$ cat src/rtl/flow_control_mc_pkg.sv
// Shared definitions for the multi-channel FIFO flow controller:
// global FSM encodings, default sizing and the occupancy-width helper.
package flow_control_mc_pkg;

    typedef enum logic [2:0] {
        ST_RESET  = 3'd0,
        ST_INIT   = 3'd1,
        ST_IDLE   = 3'd2,
        ST_ACTIVE = 3'd3,
        ST_ERROR  = 3'd4
    } state_t;

    // Occupancy counters must represent 0..depth inclusive.
    function automatic int count_width(input int depth);
        return $clog2(depth + 1);
    endfunction

    localparam int NUM_CH_DEF = 4;
    localparam int DEPTH_DEF  = 8;
    localparam int DEF_AE_DEF = 1;
    localparam int DEF_AF_DEF = 7;
    localparam int CW_DEF     = count_width(DEPTH_DEF);

endpackage

$ cat src/rtl/flow_control_mc_if.sv
// FIFO-bank side of the flow controller: per-channel occupancy and strobes
// coming from the FIFOs, and the registered flow/status flags going back
// towards the upstream arbiter.
interface flow_control_mc_if
    import flow_control_mc_pkg::*;
#(
    parameter int NUM_CH = NUM_CH_DEF,
    parameter int CW     = CW_DEF
);

    logic [NUM_CH*CW-1:0] fifo_count;
    logic [NUM_CH-1:0]    fifo_push;
    logic [NUM_CH-1:0]    fifo_pop;
    logic [NUM_CH-1:0]    fifo_empty;
    logic [NUM_CH-1:0]    fifo_full;
    logic [NUM_CH-1:0]    error_in;

    logic [NUM_CH-1:0]    pause;
    logic [NUM_CH-1:0]    cont;
    logic [NUM_CH-1:0]    empty_out;
    logic [NUM_CH-1:0]    full_out;
    logic [NUM_CH-1:0]    error_ch;

    // FIFO bank / environment side
    modport master (
        output fifo_count, fifo_push, fifo_pop, fifo_empty, fifo_full, error_in,
        input  pause, cont, empty_out, full_out, error_ch
    );

    // Flow controller side
    modport slave (
        input  fifo_count, fifo_push, fifo_pop, fifo_empty, fifo_full, error_in,
        output pause, cont, empty_out, full_out, error_ch
    );

endinterface

$ cat src/rtl/flow_control_mc_ch.sv
// One channel of the flow controller: pause/continue hysteresis on the
// FIFO occupancy, protocol error detection with a sticky flag, and
// registered empty/full status. The mode inputs describe the state the
// global FSM is entering, so every output lands one cycle after its inputs.
module flow_control_mc_ch #(
    parameter int DEPTH = 8,
    parameter int CW    = 4
) (
    input  logic          clk,
    input  logic          reset_L,
    input  logic [CW-1:0] thr_ae,
    input  logic [CW-1:0] thr_af,
    input  logic [CW-1:0] count,
    input  logic          push,
    input  logic          pop,
    input  logic          empty,
    input  logic          full,
    input  logic          err_in,
    input  logic          enable,     // FSM currently in IDLE/ACTIVE: check for errors
    input  logic          freeze,     // FSM entering ERROR
    input  logic          clear,      // FSM entering INIT
    output logic          err_det,
    output logic          pause,
    output logic          cont,
    output logic          empty_out,
    output logic          full_out,
    output logic          error_ch
);

    logic [CW-1:0] count_c;
    logic          pause_d;
    logic          cont_d;

    // Error sources: FIFO-reported, overflow (write into full without a
    // simultaneous read) and underflow (read from empty).
    always_comb begin
        err_det = enable & (err_in | (push & full & ~pop) | (pop & empty));
    end

    // Occupancy clamp plus pause/continue hysteresis; INIT forces both low,
    // ERROR holds the source off.
    always_comb begin
        count_c = (count > CW'(DEPTH)) ? CW'(DEPTH) : count;
        pause_d = pause;
        cont_d  = 1'b0;
        if (clear) begin
            pause_d = 1'b0;
            cont_d  = 1'b0;
        end else if (freeze) begin
            pause_d = 1'b1;
            cont_d  = 1'b0;
        end else begin
            if (count_c >= thr_af) begin
                pause_d = 1'b1;
            end else if (count_c <= thr_ae) begin
                pause_d = 1'b0;
            end
            cont_d = (count_c <= thr_ae);
        end
    end

    // Output registers; the error flag is sticky until the FSM re-enters INIT.
    always_ff @(posedge clk or negedge reset_L) begin
        if (!reset_L) begin
            pause     <= 1'b0;
            cont      <= 1'b0;
            empty_out <= 1'b0;
            full_out  <= 1'b0;
            error_ch  <= 1'b0;
        end else begin
            pause     <= pause_d;
            cont      <= cont_d;
            empty_out <= empty;
            full_out  <= full;
            error_ch  <= clear ? 1'b0 : (error_ch | err_det);
        end
    end

endmodule

$ cat src/rtl/flow_control_mc.sv
// Multi-channel registered flow controller for the FIFO bank. Holds the
// global RESET/INIT/IDLE/ACTIVE/ERROR sequencer and the programmable
// thresholds, and instantiates one flow_control_mc_ch per FIFO.
module flow_control_mc
    import flow_control_mc_pkg::*;
#(
    parameter  int NUM_CH = NUM_CH_DEF,
    parameter  int DEPTH  = DEPTH_DEF,
    parameter  int DEF_AE = DEF_AE_DEF,
    parameter  int DEF_AF = DEF_AF_DEF,
    localparam int CW     = count_width(DEPTH)
) (
    input  logic                   clk,
    input  logic                   reset_L,
    input  logic                   init,
    input  logic [CW-1:0]          umbral_ae,
    input  logic [CW-1:0]          umbral_af,
    flow_control_mc_if.slave       bus,
    output logic                   error_out,
    output logic                   idle_out,
    output logic [2:0]             state
);

    state_t            state_q;
    state_t            state_d;
    logic [CW-1:0]     thr_ae;
    logic [CW-1:0]     thr_af;
    logic              ch_enable;
    logic              ch_freeze;
    logic              ch_clear;
    logic [NUM_CH-1:0] err_det;
    logic [NUM_CH-1:0] pause_v;
    logic [NUM_CH-1:0] cont_v;
    logic [NUM_CH-1:0] empty_v;
    logic [NUM_CH-1:0] full_v;
    logic [NUM_CH-1:0] error_v;

    // State register.
    always_ff @(posedge clk or negedge reset_L) begin
        if (!reset_L) begin
            state_q <= ST_RESET;
        end else begin
            state_q <= state_d;
        end
    end

    // Next-state logic: init always wins, then errors, then empty tracking.
    always_comb begin
        state_d = state_q;
        case (state_q)
            ST_RESET:  state_d = ST_INIT;
            ST_INIT:   if (!init) state_d = ST_IDLE;
            ST_IDLE: begin
                if (init)                    state_d = ST_INIT;
                else if (|err_det)           state_d = ST_ERROR;
                else if (!(&bus.fifo_empty)) state_d = ST_ACTIVE;
            end
            ST_ACTIVE: begin
                if (init)                    state_d = ST_INIT;
                else if (|err_det)           state_d = ST_ERROR;
                else if (&bus.fifo_empty)    state_d = ST_IDLE;
            end
            ST_ERROR:  if (init) state_d = ST_INIT;
            default:   state_d = ST_RESET;
        endcase
    end

    // Channel mode strobes: errors are checked in the current state, while
    // the output behaviour follows the state being entered.
    always_comb begin
        ch_enable = (state_q == ST_IDLE) || (state_q == ST_ACTIVE);
        ch_freeze = (state_d == ST_ERROR);
        ch_clear  = (state_d == ST_INIT);
    end

    // Threshold registers; an ordering that would make the hysteresis band
    // empty or inverted is rejected and the previous values kept.
    always_ff @(posedge clk or negedge reset_L) begin
        if (!reset_L) begin
            thr_ae <= CW'(DEF_AE);
            thr_af <= CW'(DEF_AF);
        end else if ((state_q == ST_INIT) && init && (umbral_ae < umbral_af)) begin
            thr_ae <= umbral_ae;
            thr_af <= umbral_af;
        end
    end

    // Global status flags, registered alongside the channel outputs.
    always_ff @(posedge clk or negedge reset_L) begin
        if (!reset_L) begin
            error_out <= 1'b0;
            idle_out  <= 1'b0;
        end else begin
            error_out <= ch_clear ? 1'b0 : (error_out | (|err_det));
            idle_out  <= (state_d == ST_IDLE);
        end
    end

    for (genvar i = 0; i < NUM_CH; i++) begin : g_ch
        flow_control_mc_ch #(
            .DEPTH (DEPTH),
            .CW    (CW)
        ) u_ch (
            .clk       (clk),
            .reset_L   (reset_L),
            .thr_ae    (thr_ae),
            .thr_af    (thr_af),
            .count     (bus.fifo_count[i*CW +: CW]),
            .push      (bus.fifo_push[i]),
            .pop       (bus.fifo_pop[i]),
            .empty     (bus.fifo_empty[i]),
            .full      (bus.fifo_full[i]),
            .err_in    (bus.error_in[i]),
            .enable    (ch_enable),
            .freeze    (ch_freeze),
            .clear     (ch_clear),
            .err_det   (err_det[i]),
            .pause     (pause_v[i]),
            .cont      (cont_v[i]),
            .empty_out (empty_v[i]),
            .full_out  (full_v[i]),
            .error_ch  (error_v[i])
        );
    end

    assign bus.pause     = pause_v;
    assign bus.cont      = cont_v;
    assign bus.empty_out = empty_v;
    assign bus.full_out  = full_v;
    assign bus.error_ch  = error_v;
    assign state         = state_q;

endmodule

$ cat src/flat_wrapper.sv
// flat-port wrapper written by rule: the top's interface ports become plain ports
module flow_control_mc_flat import flow_control_mc_pkg::*;
#(
    parameter  int NUM_CH = NUM_CH_DEF,
    parameter  int DEPTH  = DEPTH_DEF,
    parameter  int DEF_AE = DEF_AE_DEF,
    parameter  int DEF_AF = DEF_AF_DEF,
    localparam int CW     = count_width(DEPTH)
)
  (clk, reset_L, init, umbral_ae, umbral_af, error_out, idle_out, state, bus_fifo_count, bus_fifo_push, bus_fifo_pop, bus_fifo_empty, bus_fifo_full, bus_error_in, bus_pause, bus_cont, bus_empty_out, bus_full_out, bus_error_ch);
  flow_control_mc_if #(.NUM_CH(NUM_CH), .CW(4)) bus_i ();
  input  logic clk;
  input  logic reset_L;
  input  logic init;
  input  logic [CW-1:0] umbral_ae;
  input  logic [CW-1:0] umbral_af;
  output logic error_out;
  output logic idle_out;
  output logic [2:0] state;
  input wire logic [$bits(bus_i.fifo_count)-1:0] bus_fifo_count;
  input wire logic [$bits(bus_i.fifo_push)-1:0] bus_fifo_push;
  input wire logic [$bits(bus_i.fifo_pop)-1:0] bus_fifo_pop;
  input wire logic [$bits(bus_i.fifo_empty)-1:0] bus_fifo_empty;
  input wire logic [$bits(bus_i.fifo_full)-1:0] bus_fifo_full;
  input wire logic [$bits(bus_i.error_in)-1:0] bus_error_in;
  output wire logic [$bits(bus_i.pause)-1:0] bus_pause;
  output wire logic [$bits(bus_i.cont)-1:0] bus_cont;
  output wire logic [$bits(bus_i.empty_out)-1:0] bus_empty_out;
  output wire logic [$bits(bus_i.full_out)-1:0] bus_full_out;
  output wire logic [$bits(bus_i.error_ch)-1:0] bus_error_ch;
  assign bus_i.fifo_count = bus_fifo_count;
  assign bus_i.fifo_push = bus_fifo_push;
  assign bus_i.fifo_pop = bus_fifo_pop;
  assign bus_i.fifo_empty = bus_fifo_empty;
  assign bus_i.fifo_full = bus_fifo_full;
  assign bus_i.error_in = bus_error_in;
  assign bus_pause = bus_i.pause;
  assign bus_cont = bus_i.cont;
  assign bus_empty_out = bus_i.empty_out;
  assign bus_full_out = bus_i.full_out;
  assign bus_error_ch = bus_i.error_ch;
  flow_control_mc #(.NUM_CH(NUM_CH), .DEPTH(DEPTH), .DEF_AE(DEF_AE), .DEF_AF(DEF_AF)) u_core (.clk(clk), .reset_L(reset_L), .init(init), .umbral_ae(umbral_ae), .umbral_af(umbral_af), .bus(bus_i), .error_out(error_out), .idle_out(idle_out), .state(state));
endmodule
$ cat config.mk
export PLATFORM = asap7
export DESIGN_NAME = flow_control_mc_flat
export DESIGN_NICKNAME = d
export VERILOG_FILES = /design/src/rtl/flow_control_mc_pkg.sv /design/src/rtl/flow_control_mc_if.sv /design/src/rtl/flow_control_mc_ch.sv /design/src/rtl/flow_control_mc.sv /design/src/flat_wrapper.sv
export SDC_FILE = /design/constraint.sdc
export NUM_CORES = 1
export LEC_CHECK = 0
export ABC_AREA = 0
export ABC_CLOCK_PERIOD_IN_PS = 285
export BUFFER_PORTS_ARGS = -buffer_cell BUFx2_ASAP7_75t_R
export CORE_ASPECT_RATIO = 0.9
export CORE_MARGIN = 1
export CORE_UTILIZATION = 55
export CORNER = TC
export CTS_BUF_LIST = BUFx4_ASAP7_75t_R BUFx8_ASAP7_75t_R
export DETAILED_ROUTE_END_ITERATION = 10
export PLACE_DENSITY = 0.91
export SYNTH_ARGS = -nofsm -noshare
export SYNTH_HDL_FRONTEND = slang
export SYNTH_SLANG_ARGS = --single-unit
$ cat constraint.sdc
# times in ps, capacitances in fF
create_clock -name clk -period 285 [get_ports clk]
set_clock_uncertainty 5 [all_clocks]
set_input_delay 14.25 -clock clk [delete_from_list [all_inputs] [get_ports clk]]
set_output_delay 14.25 -clock clk [all_outputs]
set_load 0.5 [all_outputs]
==> results of run 1 <==
-- metal layers --
| metal | routed length (µm) | up-vias | track usage |
|---|---|---|---|
| M2 | 215 | 1460 | 0.1863 |
| M1 | - | 1067 | - |
| M3 | 368 | 206 | 0.2015 |
| M4 | 87 | 55 | 0.03205 |
| M7 | 0 | - | 0 |
| M6 | 0 | 0 | 0 |
| M5 | 56 | 0 | 0.05407 |
-- through the flow --
| stage | hold WS [ps] | util |
|---|---|---|
| final | 0.5553 | 0.7490 |
| after global routing | 1.646 | 0.7490 |
| after CTS | 0.8607 | 0.7490 |
| after detailed placement | 16.53 | 0.6874 |
| after global placement | 16.10 | 0.6874 |
| after floorplan | -17.42 | - |
-- final timing paths --
kind	start	endpoint	slack, ps	depth (start not counted)
max	u_core.state[0]$_DFF_PN0_	u_core.thr_ae[3]$_DFFE_PN0P_	6	6
min	bus_fifo_count[3]	u_core.g_ch[0].u_ch.cont$_DFF_PN0_	0.6	4
max reg2reg	u_core.state[0]$_DFF_PN0_	u_core.thr_ae[3]$_DFFE_PN0P_	6	6
min reg2reg	u_core.error_out$_DFF_PN0_	u_core.error_out$_DFF_PN0_	55	1
max in group asynchronous	reset_L	u_core.g_ch[2].u_ch.pause$_DFFE_PN0P_	209	5
min in group asynchronous	reset_L	u_core.thr_af[2]$_DFFE_PN1P_	15	5
-- worst max-delay path, delay by kind of cell (launching register included) --
family	cells	cell delay, ps
AND/OR/NAND/NOR	2	96
AO/OA/AOI/OAI	1	25
buffers and inverters	3	54
flip-flops	1	81
-- placed cells by master (no fill, tap or decap) --
master	netlist	final
INVx1	31	31
OA31x2	1	1
AOI21x1	5	5
BUFx2	27	109
DFFASRHQNx1	33	33
AND5x1	2	2
OR3x1	6	6
OAI21x1	11	11
AO211x2	1	1
MAJx2	2	2
BUFx3	4	4
OR4x1	1	1
INVx2	2	4
OA211x2	20	20
AND2x2	4	4
AO221x1	8	8
BUFx6f	2	1
OA22x2	1	1
OR3x2	1	1
OR5x1	6	6
OR2x2	3	3
NAND2x1	15	15
BUFx4	0	6
NOR2x1	15	15
AND3x1	5	5
AND4x1	6	6
TIEHIx1	1	33
AOI211x1	8	8
OA21x2	27	27
NAND2x2	1	1
-- power groups by stage --
stage	Combinational, mW	Clock, mW	Sequential [mW]
floorplan	0.388	0	0.220
global placement	0.404	0	0.249
detailed placement	0.412	0	0.252
CTS	0.423	0.0850	0.248
global route	0.444	0.0873	0.253
finish	0.426	0.0841	0.249
-- sequential cells by signal, summed over array words and instances, names as in the netlist --
name and cells:
u_core.error_out 1, u_core.g_ch.u_ch.cont 4, u_core.g_ch.u_ch.empty_out 4, u_core.g_ch.u_ch.error_ch 4
u_core.g_ch.u_ch.full_out 4, u_core.g_ch.u_ch.pause 4, u_core.idle_out 1, u_core.state 3
u_core.thr_ae 4, u_core.thr_af 4
-- kinds of logic (layout without fill, tap and decap cells) --
group | count (synthesis) | after routing
buffers and inverters | 66 | 155
and+or+nand+nor | 65 | 65
DFF | 33 | 33
AOI/OAI and AO/OA | 82 | 82
other | 1 | 33
adders and majority gates | 2 | 2
-- cell type report --
cell class,instances,area (µm²)
Multi-Input combinational cell,149,16.48
Sequential cell,33,12.51
Clock inverter,2,0.1166
Tie cell,33,1.443
Tap cell,52,1.516
Fill cell,283,14.27
Inverter,33,1.473
Clock buffer,6,0.6124
Timing Repair Buffer,114,8.442
==> reports/results.ini, run 1 <==
[yosys]
synth_compound_area_frac = 0.3056
yosys.area.top_type = DFFASRHQNx1
async_reset_ff_frac = 1.000
synthAdderAreaFrac = 0.007926
synthDistinctLibCells = 29
synth_area_leaders = DFFASRHQNx1 38%, OA21x2 8.3%, OA211x2 7.0%, BUFx2 5.9%, AOI211x1 4.2%
synth.most_common_cell = DFFASRHQNx1
synth_top_flop_cell = DFFASRHQNx1
synth_xor_area_frac = 0
synth_simple_gate_area_frac = 0.1841
syn_area_per_cell_um2 = 0.1330
yosysSeqAreaShare = 0.3778
ys_ff_latch = 33
netlist_instances = 249
synth_top_area_frac = 0.3778
yosys_warnings = 1
synth_comb_area_leader = compound AO/OA/AOI/OAI gates
synthTopCellsByCount = 33 x DFFASRHQNx1, 31 x INVx1, 27 x BUFx2, 27 x OA21x2, 20 x OA211x2
synth_area_um2 = 33.11

[timing]
max_freq_mhz = 3587
grt_setup_unrepaired = false
period_share = 0.9781
fin_tns_setup_ps = 0
setup_ws_ps = 6.251
drv_slew = 0
tightest_slew_ps = 121.7
maxSlewHeadroom = 0.6196
min_period_ps = 278.7
finalHoldViolations = 0
setup_viol = 0

[worst_setup_path]
crit_top_cell = BUFx2
cp_max_fo = 17
max_stage_delay_ps = 81
crit_slowest_cell = DFFASRHQNx1
worst-setup-path-type = register to register
startpoint_type = register
cp.required_ps = 321
crit_chain = OR3x2 -> INVx1 -> AND3x1 -> BUFx2 -> AO211x2 -> BUFx2
worst-endpoint-arrival_ps = 315
endpoint_kind = register

[status]
outcome = finished, final reports clean

[clock_tree]
cts_tree = built
cts_made_buffers = 5
clk_latency_ps = 55
cts_sinks = 33
ctsHoldBuffers = 38
path_clk_slew_ps = 21
postCtsSetupBuffers = 0
htree_levels = 2
cts_root_buf = BUFx4
cts_resized = 0
clockBufferDepth = 2

[placed_design]
dp_slack_ps = 27.05
finalWeightedCongestion = 0.5319
port_buffers = 71
placed_cells = 376
dp.final_hpwl_um = 531.2
placed_area_um2 = 39.09

[power_and_ir_drop]
clkPwrFrac = 0.111
comb_power_share = 0.561
swShare = 0.3835
p_switching_uw = 291.3
cellPowerDensity_nw_per_um2 = 17840
irDropWorstVdd_v = 0.005125
total_power_uw = 759.6
power.internal_uw = 468.2
seq_power_share = 0.328
p_leak_nw = 28.60

[cells_and_area]
final_nets = 416
final_area_um2 = 42.59
fin_cells = 422
num_antenna_cells = 0
drive_above_1_share = 0.5000
area_growth_pct = 28.62

[min_path]
worstHoldPathType = input port to register

[floorplanning]
rows = 26
design.core.area_um2 = 56.86
die_area_um2 = 95.27
die_h_um = 9.360
die_w_um = 10.18
ios = 72
start_util = 0.5823

[run]
drv_cap = 0

[global_route]
gr-total-overflow = 0
track_usage = 0.09692
grt_pass1_wl_mm = 1.161
first_global_vias = 2639
grt_max_degree = 30

[drt]
vias = 2788
wl_per_cell_um = 1.723
postRouteAntennaNets = 0
drt_iter0_drc = 74
via_per_inst = 6.607
first_pass_iters = 4
drt-total-wl_um = 727
drc_errors = 0

Power figures use the tool's default switching activity.
==> run 2, diff against run 1 <==
- CTS_BUF_LIST: BUFx4_ASAP7_75t_R BUFx8_ASAP7_75t_R -> BUFx8_ASAP7_75t_R
- GPL_ROUTABILITY_DRIVEN: not set -> 0
==> reports/results.ini, run 2 (synthesis results as in run 1) <==
[status]
outcome = finished, final reports clean  ; unchanged

[cells_and_area]
mostFrequentLayoutCells = 96 x BUFx2, 33 x DFFASRHQNx1, 33 x TIEHIx1  ; was 109 x BUFx2, 33 x DFFASRHQNx1, 33 x TIEHIx1
drive_above_1_share = 0.4790  ; was 0.5000
final_area_um2 = 41.95  ; was 42.59 µm²
area_growth_pct = 26.69  ; was 28.62%
num_antenna_cells = 0  ; unchanged
final_nets = 403  ; was 416
final_common_cell = BUFx2  ; unchanged
fill_cells = 302  ; was 283

[global_route]
m2_usage = 0.1849  ; was 0.1863
first_global_vias = 2622  ; was 2,639
gr-total-overflow = 0  ; unchanged
busiest_layer = M3  ; unchanged
use_m3 = 0.1925  ; was 0.2015
grt_max_degree = 34  ; was 30
grt_pass1_wl_mm = 1.151  ; was 1.161 mm
use_m4 = 0.03644  ; was 0.03205
track_usage = 0.09518  ; was 0.09692

[worst_setup_path]
worst-endpoint-arrival_ps = 300  ; was 315 ps
crit_chain = OR3x2 -> OR2x2 -> OA21x2 -> OA211x2  ; was OR3x2 -> INVx1 -> AND3x1 -> BUFx2 -> AO211x2 -> BUFx2
endpoint_kind = register  ; unchanged
setup.worst_path.start = u_core.state[0]$_DFF_PN0_  ; unchanged
worst-setup-path-type = register to register  ; unchanged
max_stage_delay_ps = 78  ; was 81 ps
r2r-start = u_core.state[0]$_DFF_PN0_  ; unchanged
crit_slowest_cell = DFFASRHQNx1  ; unchanged
cp.required_ps = 321  ; about the same
startpoint_type = register  ; unchanged
cp_max_fo = 17  ; unchanged

[drt]
wl_per_cell_um = 1.746  ; was 1.723 µm
wl_m4_um = 91  ; was 87 µm
first_pass_iters = 3  ; was 4
via_per_inst = 6.643  ; was 6.607
wl_m2_um = 208  ; was 215 µm
drc_errors = 0  ; unchanged
wl_m3_um = 351  ; was 368 µm
drt_iter0_drc = 73  ; was 74
drt-total-wl_um = 714  ; was 727 µm
postRouteAntennaNets = 0  ; unchanged
vias = 2717  ; was 2,788

[placed_design]
dp_slack_ps = 27.05  ; unchanged
port_buffers = 71  ; unchanged
placed_area_um2 = 39.09  ; unchanged
dp.final_hpwl_um = 531.2  ; unchanged

[min_path]
worstHoldPathType = input port to async pin  ; was input port to register

[clock_tree]
ctsHoldBuffers = 25  ; was 38
cts_resized = 0  ; unchanged
cts_made_buffers = 5  ; unchanged
cts_tree = built  ; unchanged
postCtsSetupBuffers = 0  ; unchanged
cts_root_buf = BUFx8  ; was BUFx4
htree_levels = 2  ; unchanged
path_clk_slew_ps = 14  ; was 21 ps
clockBufferDepth = 2  ; unchanged
clk_latency_ps = 47  ; was 55 ps
cts_sinks = 33  ; unchanged

[timing]
period_share = 0.9286  ; was 0.9781
setup_viol = 0  ; unchanged
finalHoldViolations = 0  ; unchanged
min_period_ps = 264.7  ; was 278.7 ps
max_freq_mhz = 3778  ; was 3587 MHz
drv_slew = 0  ; unchanged
maxSlewHeadroom = 0.5465  ; was 0.6196
fin_tns_setup_ps = 0  ; unchanged
grt_setup_unrepaired = false  ; unchanged
tightest_slew_ps = 145.1  ; was 121.7 ps
setup_ws_ps = 20.34  ; was 6.251 ps

[power_and_ir_drop]
cellPowerDensity_nw_per_um2 = 18620  ; was 17,840 nW/µm²
p_leak_nw = 28.14  ; was 28.60 nW
irDropWorstVdd_v = 0.004677  ; was 0.005125 V
total_power_uw = 781.0  ; was 759.6 µW

[floorplanning]
rows = 26  ; unchanged
die_h_um = 9.360  ; unchanged
start_util = 0.5823  ; unchanged
ios = 72  ; unchanged
die_area_um2 = 95.27  ; unchanged
die_w_um = 10.18  ; unchanged
design.core.area_um2 = 56.86  ; unchanged

[run]
drv_cap = 0  ; unchanged

[run 2: final timing paths]
kind | to | slack (ps) | cells after the start
min in group clk | u_core.g_ch[1].u_ch.empty_out$_DFF_PN0_ | 3 | 3
max in group asynchronous | u_core.thr_af[0]$_DFFE_PN1P_ | 203 | 2
worst min register to register | u_core.error_out$_DFF_PN0_ | 55 | 1
worst max-delay path | u_core.thr_af[0]$_DFFE_PN1P_ | 20 | 4
worst min-delay path | u_core.g_ch[3].u_ch.full_out$_DFF_PN0_ | 3 | 2
worst max register to register | u_core.thr_af[0]$_DFFE_PN1P_ | 20 | 4
[run 2: layout make-up]
cell class | count | area, µm² | area share
timing repair buffer | 101 | 7.494 | 0.1787
clock inverter | 3 | 0.1604 | 0.003823
sequential | 33 | 12.51 | 0.2982
clock buffer | 5 | 0.8748 | 0.02086
tap | 52 | 1.516 | 0.03615
multi-input combinational | 149 | 16.48 | 0.3928
tie | 33 | 1.443 | 0.03441
inverter | 33 | 1.473 | 0.03511
[run 2: routing by layer]
| metal | share of wire | vias up |
|---|---|---|
| M7 | 0 | - |
| M6 | 0 | 0 |
| M5 | 0.087 | 0 |
| M4 | 0.13 | 60 |
| M3 | 0.49 | 218 |
| M2 | 0.29 | 1398 |
| M1 | - | 1041 |
[run 2: worst max-delay path, delay by kind of cell, from the launching register on]
| kind | cells | cell delay (ps) |
|---|---|---|
| AO/OA/AOI/OAI | 2 | 61 |
| AND/OR/NAND/NOR | 2 | 113 |
| flip-flops | 1 | 78 |
[run 2: through the flow]
stage	hold slack (ps)	instances	util
2_1_floorplan	-17.42	281	-
3_3_place_gp	16.10	376	0.6874
3_5_place_dp	16.53	376	0.6874
4_1_cts	1.636	409	0.7377
5_1_grt	3.002	409	0.7377
6_report	2.506	409	0.7377
[run 2: where the power goes]
part           internal [mW]  switching, mW
Sequential             0.191         0.0603
Clock                 0.0619         0.0468
Combinational          0.235          0.186
==> run 3, diff against run 2 <==
- BUFFER_PORTS_ARGS: -buffer_cell BUFx2_ASAP7_75t_R -> not set
- CORE_UTILIZATION: 55 -> 65
- DONT_BUFFER_PORTS: not set -> 1
==> reports/results.ini, run 3 (synthesis results as in run 1) <==
[status]
outcome = finished, final reports clean  ; unchanged

[global_route]
first_global_vias = 2408  ; was 2,622
track_usage = 0.09996  ; was 0.09518
busiest_layer = M2  ; was M3
grt_max_degree = 34  ; unchanged
grt_pass1_wl_mm = 1.078  ; was 1.151 mm
use_m3 = 0.1951  ; was 0.1925
m2_usage = 0.2059  ; was 0.1849
use_m4 = 0.03448  ; was 0.03644
gr-total-overflow = 0  ; unchanged

[timing]
maxSlewHeadroom = 0.5273  ; was 0.5465
period_share = 0.9396  ; was 0.9286
grt_setup_unrepaired = false  ; unchanged
finalHoldViolations = 0  ; unchanged
drv_slew = 0  ; unchanged
max_freq_mhz = 3734  ; was 3778 MHz
fin_tns_setup_ps = 0  ; unchanged
min_period_ps = 267.8  ; was 264.7 ps
tightest_slew_ps = 151.3  ; was 145.1 ps
setup_viol = 0  ; unchanged
setup_ws_ps = 17.21  ; was 20.34 ps

[worst_setup_path]
worst-endpoint-arrival_ps = 292  ; was 300 ps
r2r_setup_slack_ps = 17  ; was 20 ps
endpoint_kind = register  ; unchanged
r2r-start = u_core.thr_ae[1]$_DFFE_PN0P_  ; was u_core.state[0]$_DFF_PN0_
r2r-end = u_core.g_ch[0].u_ch.cont$_DFF_PN0_  ; was u_core.thr_af[0]$_DFFE_PN1P_
startpoint_type = register  ; unchanged
worst-setup-path-type = register to register  ; unchanged
reg2reg_depth = 6  ; was 4
cp_max_fo = 10  ; was 17
cp.required_ps = 309  ; was 321 ps

[power_and_ir_drop]
cellPowerDensity_nw_per_um2 = 19390  ; was 18,620 nW/µm²
irDropWorstVdd_v = 0.005478  ; was 0.004677 V
p_leak_nw = 25.13  ; was 28.14 nW
total_power_uw = 752.7  ; was 781.0 µW

[cells_and_area]
final_nets = 360  ; was 403
mostFrequentLayoutCells = 53 x BUFx2, 33 x DFFASRHQNx1, 33 x TIEHIx1  ; was 96 x BUFx2, 33 x DFFASRHQNx1, 33 x TIEHIx1
area_growth_pct = 17.26  ; was 26.69%
finalCoreUtilization = 0.8040  ; was 0.7377
drive_above_1_share = 0.4076  ; was 0.4790
final_common_cell = BUFx2  ; unchanged
num_antenna_cells = 0  ; unchanged

[min_path]
worstHoldPathType = input port to async pin  ; unchanged

[floorplanning]
die_h_um = 8.771  ; was 9.360 µm
design.core.area_um2 = 48.29  ; was 56.86 µm²
die_w_um = 9.523  ; was 10.18 µm
ios = 72  ; unchanged
die_area_um2 = 83.53  ; was 95.27 µm²
rows = 24  ; was 26
start_util = 0.6857  ; was 0.5823

[clock_tree]
cts_made_buffers = 5  ; unchanged
path_clk_slew_ps = 15  ; was 14 ps
cts_sinks = 33  ; unchanged
htree_levels = 2  ; unchanged
postCtsSetupBuffers = 0  ; unchanged
cts_resized = 0  ; unchanged
ctsHoldBuffers = 52  ; was 25
cts_root_buf = BUFx8  ; unchanged
clockBufferDepth = 2  ; unchanged
cts_tree = built  ; unchanged
clk_latency_ps = 47  ; about the same

[drt]
postRouteAntennaNets = 0  ; unchanged
drt-total-wl_um = 679  ; was 714 µm
drc_errors = 0  ; unchanged
via_per_inst = 7.019  ; was 6.643
wl_per_cell_um = 1.876  ; was 1.746 µm
vias = 2541  ; was 2,717
drt_iter0_drc = 46  ; was 73
first_pass_iters = 4  ; was 3

[placed_design]
port_buffers = 0  ; was 71
dp_slack_ps = 26.05  ; was 27.05 ps
dp.final_hpwl_um = 472.1  ; was 531.2 µm

[run]
drv_cap = 0  ; unchanged

## run 3: cell types whose count changed in the layout (fill, tap and decap cells not counted)
cell   previous run  this run
BUFx8             5         6
INVx2             4         2
INVx3             0         1
BUFx2            96        53
## run 3: how the worst max path moves through the flow
| stage | start | to | slack (ps) | depth (start not counted) |
|---|---|---|---|---|
| 2_1_floorplan | u_core.state[1]$_DFF_PN0_ | u_core.g_ch[0].u_ch.pause$_DFFE_PN0P_ | 36 | 6 |
| 3_3_place_gp | u_core.state[2]$_DFF_PN0_ | u_core.thr_af[0]$_DFFE_PN1P_ | 28 | 5 |
| 3_5_place_dp | u_core.state[2]$_DFF_PN0_ | u_core.thr_ae[0]$_DFFE_PN1P_ | 26 | 5 |
| 4_1_cts | u_core.thr_ae[1]$_DFFE_PN0P_ | u_core.g_ch[0].u_ch.cont$_DFF_PN0_ | 20 | 6 |
| 5_1_grt | u_core.thr_ae[1]$_DFFE_PN0P_ | u_core.g_ch[0].u_ch.cont$_DFF_PN0_ | 10 | 6 |
| 6_report | u_core.thr_ae[1]$_DFFE_PN0P_ | u_core.g_ch[0].u_ch.cont$_DFF_PN0_ | 17 | 6 |
## run 3: metal layers
layer	up-vias	routed length (µm)
M1	955	-
M2	1307	202
M3	209	325
M4	68	83
M5	2	67
M6	0	0
M7	-	0
## run 3: metrics by stage
step | std cells | hold slack, ps | instance area (µm²)
floorplan | 281 | -17.42 | 34.51
global placement | 301 | -15.44 | 33.80
detailed placement | 301 | -15.35 | 33.80
CTS | 361 | 0.1307 | 38.75
global route | 362 | 0.1767 | 38.83
finish | 362 | 0.5824 | 38.83
## run 3: final cells by class
type | instances | area, µm²
Timing Repair Buffer | 58 | 4.359
Fill cell | 222 | 9.462
Tie cell | 33 | 1.443
Clock inverter | 2 | 0.1166
Tap cell | 48 | 1.400
Inverter | 33 | 1.473
Sequential cell | 33 | 12.51
Clock buffer | 6 | 1.050
Multi-Input combinational cell | 149 | 16.48
## run 3: critical path, stage by stage, from the launching register on
cell and delay [ps]:
DFFASRHQNx1 89, OA211x2 47, AO221x1 31, OA21x2 20
OAI21x1 13, BUFx2 21, AND3x1 24
## run 3: power breakdown
group	internal, mW	switching (mW)	total, mW	leakage [nW]
Clock	0.0733	0.0494	0.123	1.53
Combinational	0.212	0.168	0.381	18.1
Sequential	0.191	0.0585	0.249	5.49
